`src/rtl/uart_tx_arbiter.sv`:
```
// uart_tx_arbiter: 4-way round-robin arbiter feeding one UART transmitter.
// Ports:
//   clk, rst (sync, active-high)
//   req_valid[3:0], req_data[31:0] in; req_ready[3:0] one-cycle accept out.
//   tx_data, tx_start out; tx_busy in.
//   grant_id, active, timeout_err (sticky) status out.
// Optional: define UART_ARB_STATS_EN to add byte_count[15:0].
module uart_tx_arbiter #(
   parameter int unsigned ACK_TIMEOUT = 1024
) (
   input  logic        clk,
   input  logic        rst,
   input  logic [3:0]  req_valid,
   input  logic [31:0] req_data,
   output logic [3:0]  req_ready,
   output logic [7:0]  tx_data,
   output logic        tx_start,
   input  logic        tx_busy,
   output logic [1:0]  grant_id,
   output logic        active,
   output logic        timeout_err
`ifdef UART_ARB_STATS_EN
   ,
   output logic [15:0] byte_count
`endif
);

   typedef enum logic [1:0] {
      IDLE,
      REQ,
      XFER
   } state_t;

   state_t      state, state_d;
   logic [1:0]  ptr, ptr_d;
   logic [15:0] cnt, cnt_d;
   logic [3:0]  ready_d;
   logic [7:0]  data_d;
   logic [1:0]  gid_d;
   logic        start_d;
   logic        err_d;
   logic        done;

   logic        found;
   logic [1:0]  win;
   logic [1:0]  cand;

   // Search starts one past the last winner.
   always_comb begin
      found = 1'b0;
      win   = ptr;
      cand  = ptr;
      for (int i = 1; i <= 4; i++) begin
         cand = ptr + 2'(i);
         if (!found && req_valid[cand]) begin
            found = 1'b1;
            win   = cand;
         end
      end
   end

   always_comb begin
      state_d = state;
      start_d = tx_start;
      ready_d = '0;
      data_d  = tx_data;
      gid_d   = grant_id;
      ptr_d   = ptr;
      err_d   = timeout_err;
      cnt_d   = cnt;
      done    = 1'b0;
      unique case (state)
         IDLE: begin
            if (found && !tx_busy) begin
               state_d      = REQ;
               start_d      = 1'b1;
               ready_d[win] = 1'b1;
               data_d       = req_data[{win, 3'b000} +: 8];
               gid_d        = win;
               ptr_d        = win;
               cnt_d        = '0;
            end
         end
         REQ: begin
            if (tx_busy) begin
               start_d = 1'b0;
               state_d = XFER;
               cnt_d   = '0;
            end else if (cnt == 16'(ACK_TIMEOUT - 1)) begin
               // Transmitter never answered: drop the byte.
               start_d = 1'b0;
               err_d   = 1'b1;
               state_d = IDLE;
               cnt_d   = '0;
            end else begin
               cnt_d = cnt + 16'd1;
            end
         end
         XFER: begin
            if (!tx_busy) begin
               state_d = IDLE;
               done    = 1'b1;
            end
         end
         default: state_d = IDLE;
      endcase
   end

   always_ff @(posedge clk) begin
      if (rst) begin
         state       <= IDLE;
         tx_start    <= 1'b0;
         req_ready   <= '0;
         tx_data     <= '0;
         grant_id    <= '0;
         active      <= 1'b0;
         timeout_err <= 1'b0;
         cnt         <= '0;
         ptr         <= 2'd3;
      end else begin
         state       <= state_d;
         tx_start    <= start_d;
         req_ready   <= ready_d;
         tx_data     <= data_d;
         grant_id    <= gid_d;
         active      <= (state_d != IDLE);
         timeout_err <= err_d;
         cnt         <= cnt_d;
         ptr         <= ptr_d;
      end
   end

`ifdef UART_ARB_STATS_EN
   always_ff @(posedge clk) begin
      if (rst) begin
         byte_count <= '0;
      end else if (done) begin
         byte_count <= byte_count + 16'd1;
      end
   end
`else
   logic unused_done;
   assign unused_done = done;
`endif

endmodule

```
`config.mk`:
```
export PLATFORM = asap7
export DESIGN_NAME = uart_tx_arbiter
export DESIGN_NICKNAME = d
export VERILOG_FILES = /design/src/rtl/uart_tx_arbiter.sv
export SDC_FILE = /design/constraint.sdc
export NUM_CORES = 1
export LEC_CHECK = 0
export ABC_AREA = 0
export BUFFER_PORTS_ARGS = -buffer_cell BUFx2_ASAP7_75t_R
export CORE_MARGIN = 1.5
export CORE_UTILIZATION = 59
export CORNER = BC
export CTS_CLUSTER_DIAMETER = 25
export DETAILED_ROUTE_END_ITERATION = 8
export GPL_ROUTABILITY_DRIVEN = 0
export PLACE_DENSITY = 0.95
export SLEW_MARGIN = 20
export SYNTH_ARGS = -nofsm -noshare
export SYNTH_HDL_FRONTEND = slang
export SYNTH_SLANG_ARGS = --single-unit
export TNS_END_PERCENT = 5
```
`constraint.sdc`:
```
# times in ps, capacitances in fF
create_clock -name clk -period 390 [get_ports clk]
set_input_delay 78 -clock clk [delete_from_list [all_inputs] [get_ports clk]]
set_output_delay 78 -clock clk [all_outputs]
set_load 10 [all_outputs]
```
[After elaboration in Yosys (flattened, before gate mapping)]
Index checks and enable logic that the tools add are counted.
Word-level totals
  bits in registers: 37
  word-level logic and storage cells: 76
  input port bits: 39
Cells by class
  $add $sub $neg: 4
  bitwise gates (word level): 3
  muxes and demuxes: 31
  shifts and indexed selects: 1
  order comparisons: 6
  reduce and logical (&&, ||, !) cells: 17
  eq/ne operators: 5
Operators with widths (number)
  16-bit two-way mux: 3
  16-bit case mux with 2 select lines: 1
  32-bit by 6-bit indexed part select with 8-bit output: 1
  16-bit by 1-bit adder with 16-bit output (second input constant): 1
  16-bit by 10-bit == test with 1-bit output (second input constant): 1
  2-bit two-way mux: 8
  2-bit by 3-bit < comparator with 1-bit output (second input constant): 5
  1-bit two-way mux: 12
  1-bit binary-select mux with 2-bit select: 4
  2-bit case mux with 3 select lines: 1
  3-bit AND reduction: 2
  1-bit logical AND: 5
  2-bit adder (second input constant): 2
  1-bit logical NOT: 4
  2-bit AND reduction: 2
  2-bit nonzero test: 2
  3-bit != test (second input constant): 1
  1-bit NOT: 3
  3-bit OR reduction: 1
  2-bit by 1-bit adder with 2-bit output (second input constant): 1
  1-bit demux with 2-bit select: 1
  2-bit by 1-bit == test with 1-bit output (second input constant): 1
  2-bit == test (second input constant): 1
  2-bit by 1-bit >= comparator with 1-bit output (second input constant): 1
  other kinds (3): 3

[Logic depth before layout (Yosys ltp)]
Gate-level depths: netlist (run 1).
  depth after elaboration: 17
  mapped depth: 8

[Least setup slack after synthesis (run 1)]
No wires, ideal clock.
  path kind: input port to flip-flop
  start point: input req_valid[3]
  end point: register tx_data[0]
  cell stages on the path: 6
  data arrival time: 220.4 ps
  path buffers: 1
  slack: 159.5 ps
  setup time: 10.1 ps
  path through: NAND2x1 -> OA211x2 -> NOR2x1 -> BUFx2 -> OAI22x1 -> AO222x2
On the way
  cells in the longest elaborated chain, start to end: 14
  elaborated cells between the ends (all ways): 25
  classes of those cells: shift: 1; mux: 16; reduce/logical: 8
Ends and longest elaborated chain
  start: declaration: line 13  | input logic [3:0] req_valid,
  parallel branches: the longest is 14 deep, another holds 1-bit binary-select mux with 2-bit select
  end signal: assignment: line 124  | tx_data <= data_d;
  end: declaration: line 16  | output logic [7:0] tx_data,
Several ways; the timed one is not identified. The select of a mux whose other input is x is not followed.
A chain may end at the register's enable or synchronous reset.

[Worst setup path after layout (run 1)]
  start point: input req_valid[3]
  end point: register tx_data[1]
The elaborated chain is that of the path after synthesis.

==> Flow_metrics.wiki, run 1 <==
{| class="wikitable"
! Metric !! Value
|-
| Status || finished clean
|-
| Final-stage net count || 346
|-
| CTS Buf Count || 5
|-
| Total setup violations reported at the end of the flow || 0
|-
| Cells after synthesis || 258
|-
| Overall overflow remaining after global route || 0
|-
| Final design instance area without fill || 36.70 um2
|-
| Slew at the pin closest to its max-slew limit || 143.0 ps
|-
| Yosys reg bits || 37
|-
| Via density || 6.547
|-
| Post-synth net total || 297
|-
| Maximum number of pins on one net before global-route repair || 21
|-
| Total Neg Setup Slack || 0 ps
|-
| Post-Syn Area || 31.33 um2
|-
| Fraction of final layout cells sized beyond drive strength 1 || 0.3831
|-
| Final cell count without fillers || 360
|-
| Hold-fix buffer count after cts || 0
|-
| Initial Util || 0.6168
|-
| Core Footprint || 50.80 um2
|-
| GRT Overall Usage || 0.07294
|-
| Buffers and inverters on the worst path || 1
|-
| Worst slack at placement || 82.02 ps
|-
| Max-cap violations || 0
|-
| Endpoint required time on the critical path || 429 ps
|-
| Signal arrival time at the worst endpoint || 298 ps
|-
| Die W || 10.29 um
|-
| Routed length per placed instance || 1.758 um
|-
| FMAX || 3857 MHz
|-
| Global-route wire length before repair || 1.027 mm
|-
| Worst-case setup margin in the final layout || 130.7 ps
|-
| Die area || 105.8 um2
|-
| Number of optimization iterations in the first detailed-route pass || 4
|-
| Clock latency reported for the late side of the worst-skew pair || 40 ps
|-
| Maximum fanout count along the critical path || 13
|-
| Clock tree from TritonCTS || done
|-
| Startpoint-to-endpoint class of the critical path || in2reg
|-
| Max-slew violations || 0
|-
| Signed area change from the synthesized netlist to the final layout || 17.13%
|-
| Post-CTS resize count || 0
|-
| Power density normalized to cell area || 10280 nW/um2
|-
| Number of distinct library cells after synthesis || 24
|-
| Period utilization || 0.6648
|-
| Total I/O pin count || 56
|-
| Hold Path Class || reg2reg
|-
| Number of global-route vias before repair || 2370
|-
| Synthesis warning total || 1
|-
| Standard cell area after detailed placement || 35.71 um2
|-
| Clock transition time at the flip-flop clock pins of the worst setup and hold paths || 25 ps
|-
| Sink count of the clock tree || 37
|-
| Die H || 10.29 um
|-
| Cell count after placement || 352
|-
| Quantity of I/O buffers inserted on ports || 55
|-
| Final routed DRC violation total || 0
|-
| Post-layout min period || 259.3 ps
|-
| Worst slew slack as a fraction of its limit || 0.5532
|-
| Total number of placement rows || 26
|-
| Crit end category || flop
|-
| Peak VDD IR || 2.914 mV
|-
| Share of synthesized area occupied by flip-flops and latches || 0.3443
|-
| Final Skew || 3.698 ps
|-
| Library cell contributing the largest single delay on the critical path || NAND2x1_ASAP7_75t_R
|-
| Routed via count || 2357
|-
| Final wirelength || 633 um
|-
| Family of cells with the greatest summed delay on the critical path || simple AND/OR/NAND/NOR gates
|-
| Max incr delay on CP || 54 ps
|-
| Critical path cell sequence || BUFx2 -> OR4x1 -> AND3x1 -> NAND2x1 -> NOR3x1 -> AO222x2
|-
| Unrepaired setup endpoints after global routing || no
|-
| H-tree depth || 2
|-
| Final-report hold violation count || 0
|-
| Leakage component of the power || 21.81 nW
|-
| CTS Root Buffer Type || BUFx2_ASAP7_75t_R
|-
| Setup crit start kind || input port
|-
| Remaining antenna violation count after routing || 0
|-
| Half-perimeter wire length after detailed placement || 517.6 um
|-
| Post-CTS Repair Setup Buffers || 0
|-
| Total inserted antenna cells || 0
|-
| Synthesized area per cell || 0.1214 um2
|-
| Clk buf depth || 2
|-
| Initial DRC count || 64
|}
-- stage by stage --
step / utilization / total power, mW / hold slack, ps
floorplan: - / 0.2529 / 35.34
global placement: 0.7029 / 0.2715 / 36.43
detailed placement: 0.7029 / 0.2730 / 37.25
CTS: 0.7224 / 0.3775 / 37.93
global route: 0.7224 / 0.3851 / 39.94
finish: 0.7224 / 0.3772 / 37.36
-- path summary, 6_finish.rpt --
check / from / end / slack, ps / cells past startpoint
setup / recovery: req_valid[3] / tx_data[1]$_SDFFE_PP0P_ / 131 / 6
hold / removal: timeout_err$_SDFFE_PP0P_ / timeout_err$_SDFFE_PP0P_ / 37 / 1
setup reg to reg: cnt[0]$_SDFFE_PP0P_ / cnt[6]$_SDFFE_PP0P_ / 144 / 5
hold reg to reg: timeout_err$_SDFFE_PP0P_ / timeout_err$_SDFFE_PP0P_ / 37 / 1
-- logic make-up (layout without fill, tap and decap cells) --
family | after synthesis | count (layout) | synth area share
AND/OR/NAND/NOR | 85 | 85 | 0.2499
AO/OA/AOI/OAI | 66 | 66 | 0.2694
buffers and inverters | 65 | 115 | 0.1107
flip-flops | 37 | 37 | 0.3443
XOR/XNOR | 5 | 5 | 0.02559
-- cell usage after synthesis --
| cell | count | area, um2 |
|---|---|---|
| OA21x2_ASAP7_75t_R | 7 | 0.7144 |
| OR2x2_ASAP7_75t_R | 6 | 0.5249 |
| OA211x2_ASAP7_75t_R | 14 | 1.633 |
| XNOR2x2_ASAP7_75t_R | 5 | 0.8019 |
| BUFx2_ASAP7_75t_R | 11 | 0.8019 |
| NAND2x1_ASAP7_75t_R | 25 | 2.187 |
| BUFx6f_ASAP7_75t_R | 3 | 0.4374 |
| AND3x1_ASAP7_75t_R | 5 | 0.4374 |
| NAND3x1_ASAP7_75t_R | 1 | 0.1604 |
| AO21x1_ASAP7_75t_R | 8 | 0.6998 |
| OR3x1_ASAP7_75t_R | 9 | 0.7873 |
| INVx1_ASAP7_75t_R | 51 | 2.231 |
| NOR2x1_ASAP7_75t_R | 16 | 1.400 |
| OR5x1_ASAP7_75t_R | 3 | 0.3499 |
| OA221x2_ASAP7_75t_R | 1 | 0.2333 |
| NOR3x1_ASAP7_75t_R | 2 | 0.3208 |
| OAI21x1_ASAP7_75t_R | 4 | 0.4666 |
| AND2x2_ASAP7_75t_R | 13 | 1.137 |
| OAI22x1_ASAP7_75t_R | 17 | 2.479 |
| AO222x2_ASAP7_75t_R | 8 | 1.400 |
| OR4x1_ASAP7_75t_R | 4 | 0.4082 |
| AND5x1_ASAP7_75t_R | 1 | 0.1166 |
| AOI21x1_ASAP7_75t_R | 7 | 0.8165 |
| DFFHQNx1_ASAP7_75t_R | 37 | 10.79 |
-- power breakdown --
group / total [mW] / internal, mW / switching [mW]
registers: 0.160 / 0.154 / 0.00603
logic: 0.107 / 0.0391 / 0.0680
clock network: 0.110 / 0.0589 / 0.0511
total: 0.377 / 0.252 / 0.125
-- layout by cell type, fill, tap and decap left out, types with 6 or more instances in the layout --
cell | netlist | final
NAND2x1_ASAP7_75t_R | 25 | 25
AO222x2_ASAP7_75t_R | 8 | 8
OA211x2_ASAP7_75t_R | 14 | 14
AND2x2_ASAP7_75t_R | 13 | 13
DFFHQNx1_ASAP7_75t_R | 37 | 37
OR3x1_ASAP7_75t_R | 9 | 9
AOI21x1_ASAP7_75t_R | 7 | 7
OAI22x1_ASAP7_75t_R | 17 | 17
AO21x1_ASAP7_75t_R | 8 | 8
OA21x2_ASAP7_75t_R | 7 | 7
OR2x2_ASAP7_75t_R | 6 | 6
NOR2x1_ASAP7_75t_R | 16 | 16
BUFx2_ASAP7_75t_R | 11 | 60
INVx1_ASAP7_75t_R | 51 | 51
-- state kept, by name, summed over array words and instances, names as in the netlist --
signal,count
active,1
state,2
cnt,16
ptr,2
timeout_err,1
grant_id,2
tx_start,1
req_ready,4
tx_data,8
-- layout make-up --
class | count | area, um2
clock buffers | 7 | 0.9185
clock inverters | 1 | 0.07290
fillers | 262 | 14.10
inverters | 51 | 2.231
multi-input cells | 156 | 17.07
flip-flops and latches | 37 | 10.79
well taps | 52 | 1.516
repair buffers | 56 | 4.097
-- routing by layer --
layer  vias up  wire length, um  GRT usage
M1         966                -          -
M7           -                0          0
M5           0               38    0.03115
M6           0                0          0
M4          44               48    0.02567
M2        1226              222     0.1386
M3         121              323     0.1571
(Power assumes the default switching activity.)
==> run 2, diff against run 1 <==
CORE_UTILIZATION = 49   (was 59)
PLACE_DENSITY = 0.85   (was 0.95)
clock period = 220 ps   (was 390 ps; I/O delays follow)
==> Flow_metrics.wiki, run 2 (synthesis results as in run 1) <==
{| class="wikitable"
! Metric !! Value
|-
| Unrepaired setup endpoints after global routing || no
|-
| H-tree depth || 2 (unchanged)
|-
| Worst slew slack as a fraction of its limit || 0.8256 (+0.2724)
|-
| Overall overflow remaining after global route || 0 (unchanged)
|-
| Hold Path Class || in2reg
|-
| Clk buf depth || 2 (unchanged)
|-
| Clock network power share || 0.288 (-0.004)
|-
| Die area || 120.9 um2 (+14%)
|-
| Max FFs per register || 16 (unchanged)
|-
| Final Skew || 3.264 ps (-0.4343 ps)
|-
| Signed area change from the synthesized netlist to the final layout || 21.83%
|-
| Clock tree from TritonCTS || done
|-
| Maximum number of pins on one net before global-route repair || 17 (-19%)
|-
| Total number of placement rows || 29 (+12%)
|-
| Crit end category || flop
|-
| Max-slew violations || 0 (unchanged)
|-
| Fraction of final layout cells sized beyond drive strength 1 || 0.4081 (+0.02498)
|-
| Switching power as a share of total power || 0.3382 (+0.006415)
|-
| Total I/O pin count || 56 (unchanged)
|-
| Number of global-route vias before repair || 2294 (-3.2%)
|-
| Total Neg Setup Slack || 0 ps (unchanged)
|-
| Final routed DRC violation total || 0 (unchanged)
|-
| Destination of the worst hold path || state[0]$_SDFF_PP0_
|-
| Final-report hold violation count || 0 (unchanged)
|-
| Quantity of I/O buffers inserted on ports || 55 (unchanged)
|-
| Sequential power share || 0.417 (-0.007)
|-
| Cell count after placement || 371 (+5.4%)
|-
| Power density normalized to cell area || 17770 nW/um2 (+73%)
|-
| FMAX || 5081 MHz
|-
| Total inserted antenna cells || 0 (unchanged)
|-
| Commonest non-fill, non-tap cells in the layout || 60 x BUFx2_ASAP7_75t_R, 51 x INVx1_ASAP7_75t_R, 37 x DFFHQNx1_ASAP7_75t_R, 25 x NAND2x1_ASAP7_75t_R, 17 x OAI22x1_ASAP7_75t_R
|-
| Register bank with the most flops || cnt
|-
| Slack of the worst reg-to-reg path || 23 ps (-121 ps)
|-
| Period utilization || 0.8946
|-
| Library cell contributing the largest single delay on the critical path || DFFHQNx1_ASAP7_75t_R
|-
| Die H || 11.00 um (+6.9%)
|-
| Maximum fanout count along the critical path || 11 (-2)
|-
| Via density || 6.251 (-4.5%)
|-
| Max-cap violations || 0 (unchanged)
|-
| Max incr delay on CP || 49 ps (-5 ps)
|-
| Post-CTS Repair Setup Buffers || 0 (unchanged)
|-
| Remaining antenna violation count after routing || 0 (unchanged)
|-
| Post-layout min period || 196.8 ps
|-
| Int Power || 0.4489 mW (+78%)
|-
| Setup crit start kind || flop
|-
| CTS Buf Count || 5 (unchanged)
|-
| CTS Root Buffer Type || BUFx2_ASAP7_75t_R
|-
| Routed via count || 2369 (+0.51%)
|-
| Post-CTS resize count || 0 (unchanged)
|-
| Signal arrival time at the worst endpoint || 236 ps (-62 ps)
|-
| Registers with the most flip-flops || cnt: 16 flops, tx_data: 8 flops, req_ready: 4 flops
|-
| Hold-fix buffer count after cts || 0 (unchanged)
|-
| Leakage component of the power || 23.36 nW (+7.1%)
|-
| Crit Reg-Reg Startpoint || cnt[5]$_SDFFE_PP0P_
|-
| Die W || 11.00 um (+6.9%)
|-
| Half-perimeter wire length after detailed placement || 498 um (-3.8%)
|-
| Most frequent standard cell in the layout excluding fill and tap cells || BUFx2_ASAP7_75t_R
|-
| Endpoint required time on the critical path || 260 ps (-169 ps)
|-
| Final cell count without fillers || 379 (+5.3%)
|-
| Clock latency reported for the late side of the worst-skew pair || 40 ps (about the same)
|-
| Worst slack at placement || 9.326 ps (-72.69 ps)
|-
| GRT Overall Usage || 0.06155 (-0.01139)
|-
| Slew at the pin closest to its max-slew limit || 55.81 ps (-87.17 ps)
|-
| Number of optimization iterations in the first detailed-route pass || 3 (-1)
|-
| Path depth of the worst reg2reg path || 5 (unchanged)
|-
| Critical path cell sequence || OR3x1 -> OR4x1 -> OAI21x1 -> AOI21x1 -> OA211x2
|-
| Launch instance of the worst min-delay path || rst
|-
| Hold-critical path depth || 2 (+1)
|-
| Initial DRC count || 58 (-9.4%)
|-
| Total setup violations reported at the end of the flow || 0 (unchanged)
|-
| Worst-case setup margin in the final layout || 23.18 ps (-107.6 ps)
|-
| Startpoint-to-endpoint class of the critical path || reg2reg
|-
| Core Footprint || 62.15 um2 (+22%)
|-
| Combinational fraction of design power || 0.296 (+0.012)
|-
| Endpoint of the lowest-slack register-to-register path || cnt[6]$_SDFFE_PP0P_
|-
| Clock transition time at the flip-flop clock pins of the worst setup and hold paths || 28 ps (+3 ps)
|-
| Status || finished clean
|-
| Final-stage net count || 359 (+3.8%)
|-
| Net switching power of the design || 0.2294 mW (+83%)
|-
| Peak VDD IR || 3.972 mV (+36%)
|-
| Sink count of the clock tree || 37 (unchanged)
|-
| Routed length per placed instance || 1.612 um (-8.3%)
|-
| Fill cell instance count of the final layout || 323 (+23%)
|-
| Global-route wire length before repair || 986 um (-4.0%)
|-
| Initial Util || 0.5041 (-0.1127)
|-
| Power consumption || 0.6783 mW (+80%)
|-
| Final wirelength || 611 um (-3.5%)
|}
==> run 2: cell types whose count changed in the layout (fill, tap and decap cells not counted) <==
cell                before  now
BUFx3_ASAP7_75t_R        1   11
INVx5_ASAP7_75t_R        0    1
BUFx4f_ASAP7_75t_R       1    0
BUFx6f_ASAP7_75t_R       0    3
==> run 2: area by class of cell <==
type | count | area [um2] | area share
Multi-Input combinational cell | 156 | 17.07 | 0.4473
Sequential cell | 37 | 10.79 | 0.2827
Timing Repair Buffer | 69 | 5.409 | 0.1417
Inverter | 51 | 2.231 | 0.05844
Tap cell | 58 | 1.691 | 0.04431
Clock buffer | 6 | 0.8019 | 0.02101
Clock inverter | 2 | 0.1750 | 0.004584
==> run 2: worst max-delay path by stage <==
stage / from / to
4_1_cts: cnt[5]$_SDFFE_PP0P_ / cnt[6]$_SDFFE_PP0P_
5_1_grt: cnt[5]$_SDFFE_PP0P_ / cnt[6]$_SDFFE_PP0P_
6_report: cnt[5]$_SDFFE_PP0P_ / cnt[6]$_SDFFE_PP0P_
3_3_place_gp: req_valid[3] / cnt[13]$_SDFFE_PP0P_
2_1_floorplan: cnt[0]$_SDFFE_PP0P_ / cnt[4]$_SDFFE_PP0P_
3_5_place_dp: req_valid[3] / cnt[13]$_SDFFE_PP0P_
==> run 2: layer usage <==
layer	share of wire	wire length, um	GRT usage	up-vias
M1	-	-	-	992
M2	0.39	241	0.1348	1219
M3	0.43	264	0.1083	114
M4	0.074	45	0.01971	44
M5	0.097	59	0.04107	0
M6	0	0	0	0
M7	0	0	0	-
==> run 2: worst max-delay path, delay by kind of cell (launching register included) <==
kind	cells	cell delay (ps)
flops	1	49
compound gates	3	76
simple gates	2	70
==> run 2: power groups by stage <==
stage | clock network (mW) | logic (mW) | registers (mW)
final | 0.195 | 0.201 | 0.283
after global routing | 0.202 | 0.208 | 0.283
after CTS | 0.195 | 0.201 | 0.283
after detailed placement | 0 | 0.201 | 0.293
after global placement | 0 | 0.200 | 0.293
after floorplan | 0 | 0.157 | 0.292
==> run 2: metrics by stage <==
step	instance area (um2)	hold slack [ps]	util
after floorplan	31.33	35.34	-
after global placement	37.19	36.40	0.5984
after detailed placement	37.19	36.91	0.5984
after CTS	38.17	21.34	0.6141
after global routing	38.17	21.98	0.6141
final	38.17	21.69	0.6141
==> run 3, diff against run 2 <==
REMOVE_ABC_BUFFERS = 1   (was default)
==> Flow_metrics.wiki, run 3 (synthesis results as in run 1) <==
{| class="wikitable"
! Metric !! Value
|-
| Routed length per placed instance || 1.728 um (+7.2%)
|-
| Number of global-route vias before repair || 2383 (+3.9%)
|-
| Period utilization || 0.8866 (-0.008060)
|-
| Hold Path Class || in2reg
|-
| Signal arrival time at the worst endpoint || 234 ps (-3 ps)
|-
| Slack of the worst reg-to-reg path || 25 ps (+2 ps)
|-
| Die area || 120.9 um2 (unchanged)
|-
| Leakage component of the power || 23.24 nW (-0.53%)
|-
| Initial DRC count || 70 (+21%)
|-
| Standard cell area after detailed placement || 37.05 um2 (-0.39%)
|-
| Most frequent standard cell in the layout excluding fill and tap cells || BUFx2_ASAP7_75t_R
|-
| Total I/O pin count || 56 (unchanged)
|-
| Sink count of the clock tree || 37 (unchanged)
|-
| GRT Overall Usage || 0.06603 (+0.004483)
|-
| Combinational fraction of design power || 0.295 (about the same)
|-
| Crit end category || flop
|-
| Path depth of the worst reg2reg path || 5 (unchanged)
|-
| Switching power as a share of total power || 0.3304 (-0.007712)
|-
| Register bank with the most flops || cnt
|-
| Commonest non-fill, non-tap cells in the layout || 60 x BUFx2_ASAP7_75t_R, 51 x INVx1_ASAP7_75t_R, 37 x DFFHQNx1_ASAP7_75t_R, 25 x NAND2x1_ASAP7_75t_R, 17 x OAI22x1_ASAP7_75t_R
|-
| Global-route wire length before repair || 1.047 mm (+6.2%)
|-
| Total setup violations reported at the end of the flow || 0 (unchanged)
|-
| Hold-critical path depth || 2 (unchanged)
|-
| Number of optimization iterations in the first detailed-route pass || 2 (-1)
|-
| Clock tree from TritonCTS || done
|-
| Tightest hold margin || 20.23 ps (-1.459 ps)
|-
| Endpoint of the lowest-slack register-to-register path || cnt[4]$_SDFFE_PP0P_
|-
| Post-CTS resize count || 0 (unchanged)
|-
| Library cell contributing the largest single delay on the critical path || DFFHQNx1_ASAP7_75t_R
|-
| Registers with the most flip-flops || cnt: 16 flops, tx_data: 8 flops, req_ready: 4 flops
|-
| Worst slew slack as a fraction of its limit || 0.8203 (-0.005348)
|-
| Final wirelength || 653 um (+6.9%)
|-
| Maximum fanout count along the critical path || 11 (unchanged)
|-
| Clock transition time at the flip-flop clock pins of the worst setup and hold paths || 28 ps (about the same)
|-
| Power consumption || 0.6773 mW (-0.14%)
|-
| Startpoint-to-endpoint class of the critical path || reg2reg
|-
| Family of cells with the greatest summed delay on the critical path || compound AO/OA/AOI/OAI gates
|-
| Die W || 11.00 um (unchanged)
|-
| Endpoint required time on the critical path || 259 ps (about the same)
|-
| Buffers and inverters on the worst path || 0 (unchanged)
|-
| Int Power || 0.4535 mW (+1.0%)
|-
| Setup crit start kind || flop
|-
| Final routed DRC violation total || 0 (unchanged)
|-
| Power density normalized to cell area || 17810 nW/um2 (+0.21%)
|-
| Slew at the pin closest to its max-slew limit || 57.52 ps (+1.711 ps)
|-
| Remaining antenna violation count after routing || 0 (unchanged)
|-
| Final design instance area without fill || 38.04 um2 (-0.34%)
|-
| Crit Reg-Reg Startpoint || cnt[5]$_SDFFE_PP0P_
|-
| Status || finished clean
|-
| Final-report hold violation count || 0 (unchanged)
|-
| FMAX || 5127 MHz (+0.91%)
|-
| Launch instance of the worst min-delay path || rst
|-
| Unrepaired setup endpoints after global routing || no
|-
| Storage element area || 10.79 um2 (unchanged)
|-
| Post-layout min period || 195.0 ps (-1.773 ps)
|-
| CTS Root Buffer Type || BUFx2_ASAP7_75t_R
|-
| Via density || 6.529 (+4.5%)
|-
| Fill cell instance count of the final layout || 298 (-7.7%)
|-
| Net switching power of the design || 0.2238 mW (-2.4%)
|-
| Critical path cell sequence || OR3x1 -> OR4x1 -> OAI21x1 -> AOI21x1 -> OA211x2
|-
| Final-stage net count || 358 (-0.28%)
|-
| Overall overflow remaining after global route || 0 (unchanged)
|-
| Maximum number of pins on one net before global-route repair || 21 (+4)
|-
| Max-cap violations || 0 (unchanged)
|-
| Final Skew || 2.969 ps (-0.2955 ps)
|-
| Destination of the worst hold path || timeout_err$_SDFFE_PP0P_
|-
| Final design utilization || 0.6120 (-0.002112)
|-
| Max FFs per register || 16 (unchanged)
|-
| Core Footprint || 62.15 um2 (unchanged)
|-
| Initial Util || 0.5041 (unchanged)
|-
| Quantity of I/O buffers inserted on ports || 55 (unchanged)
|-
| H-tree depth || 2 (unchanged)
|-
| Total inserted antenna cells || 0 (unchanged)
|-
| CTS Buf Count || 5 (unchanged)
|-
| Die H || 11.00 um (unchanged)
|-
| Clock latency reported for the late side of the worst-skew pair || 39 ps (about the same)
|-
| Clk buf depth || 2 (unchanged)
|-
| Half-perimeter wire length after detailed placement || 527.1 um (+5.8%)
|-
| Post-CTS Repair Setup Buffers || 0 (unchanged)
|-
| Clock network power share || 0.287 (about the same)
|-
| Signed area change from the synthesized netlist to the final layout || 21.41%
|-
| Area of the multi-input gates || 17.07 um2 (unchanged)
|-
| Peak VDD IR || 3.859 mV (-2.8%)
|-
| Total number of placement rows || 29 (unchanged)
|-
| Max incr delay on CP || 49 ps (about the same)
|-
| Max-slew violations || 0 (unchanged)
|-
| Sequential power share || 0.418 (about the same)
|-
| Routed via count || 2468 (+4.2%)
|-
| Total Neg Setup Slack || 0 ps (unchanged)
|-
| Hold-fix buffer count after cts || 0 (unchanged)
|-
| Fraction of final layout cells sized beyond drive strength 1 || 0.4063 (-0.001850)
|}
-- run 3: worst max-delay path by stage --
stage	from	to	depth (start not counted)
floorplan	req_valid[3]	tx_data[1]$_SDFFE_PP0P_	5
global placement	req_valid[3]	cnt[13]$_SDFFE_PP0P_	7
detailed placement	req_valid[3]	cnt[13]$_SDFFE_PP0P_	7
CTS	cnt[5]$_SDFFE_PP0P_	cnt[4]$_SDFFE_PP0P_	5
global route	cnt[5]$_SDFFE_PP0P_	cnt[4]$_SDFFE_PP0P_	5
finish	cnt[5]$_SDFFE_PP0P_	cnt[4]$_SDFFE_PP0P_	5
-- run 3: metrics by stage --
stage | std cells | setup slack [ps]
final | 378 | 24.95
after global routing | 378 | 19.82
after CTS | 378 | 24.88
after detailed placement | 370 | 8.029
after global placement | 370 | 9.342
after floorplan | 244 | -15.80
-- run 3: final cells by class --
| type | instances | area share |
|---|---|---|
| clock buffer | 7 | 0.02415 |
| clock inverter | 1 | 0.001916 |
| inverter | 51 | 0.05864 |
| multi-input combinational | 156 | 0.4488 |
| sequential | 37 | 0.2836 |
| tap | 58 | 0.04446 |
| timing repair buffer | 68 | 0.1384 |
-- run 3: layer usage --
layer  GRT usage  routed length [um]
M2        0.1371                 234
M4       0.01774                  49
M7             0                   0
M3        0.1284                 316
M6             0                   0
M5       0.03971                  53
-- run 3: power groups by stage --
stage                     clock network [mW]  registers, mW  logic (mW)
final                                  0.195          0.283       0.200
after global routing                   0.205          0.284       0.207
after CTS                              0.196          0.283       0.200
after detailed placement                   0          0.293       0.200
after global placement                     0          0.293       0.198
after floorplan                            0          0.292       0.145
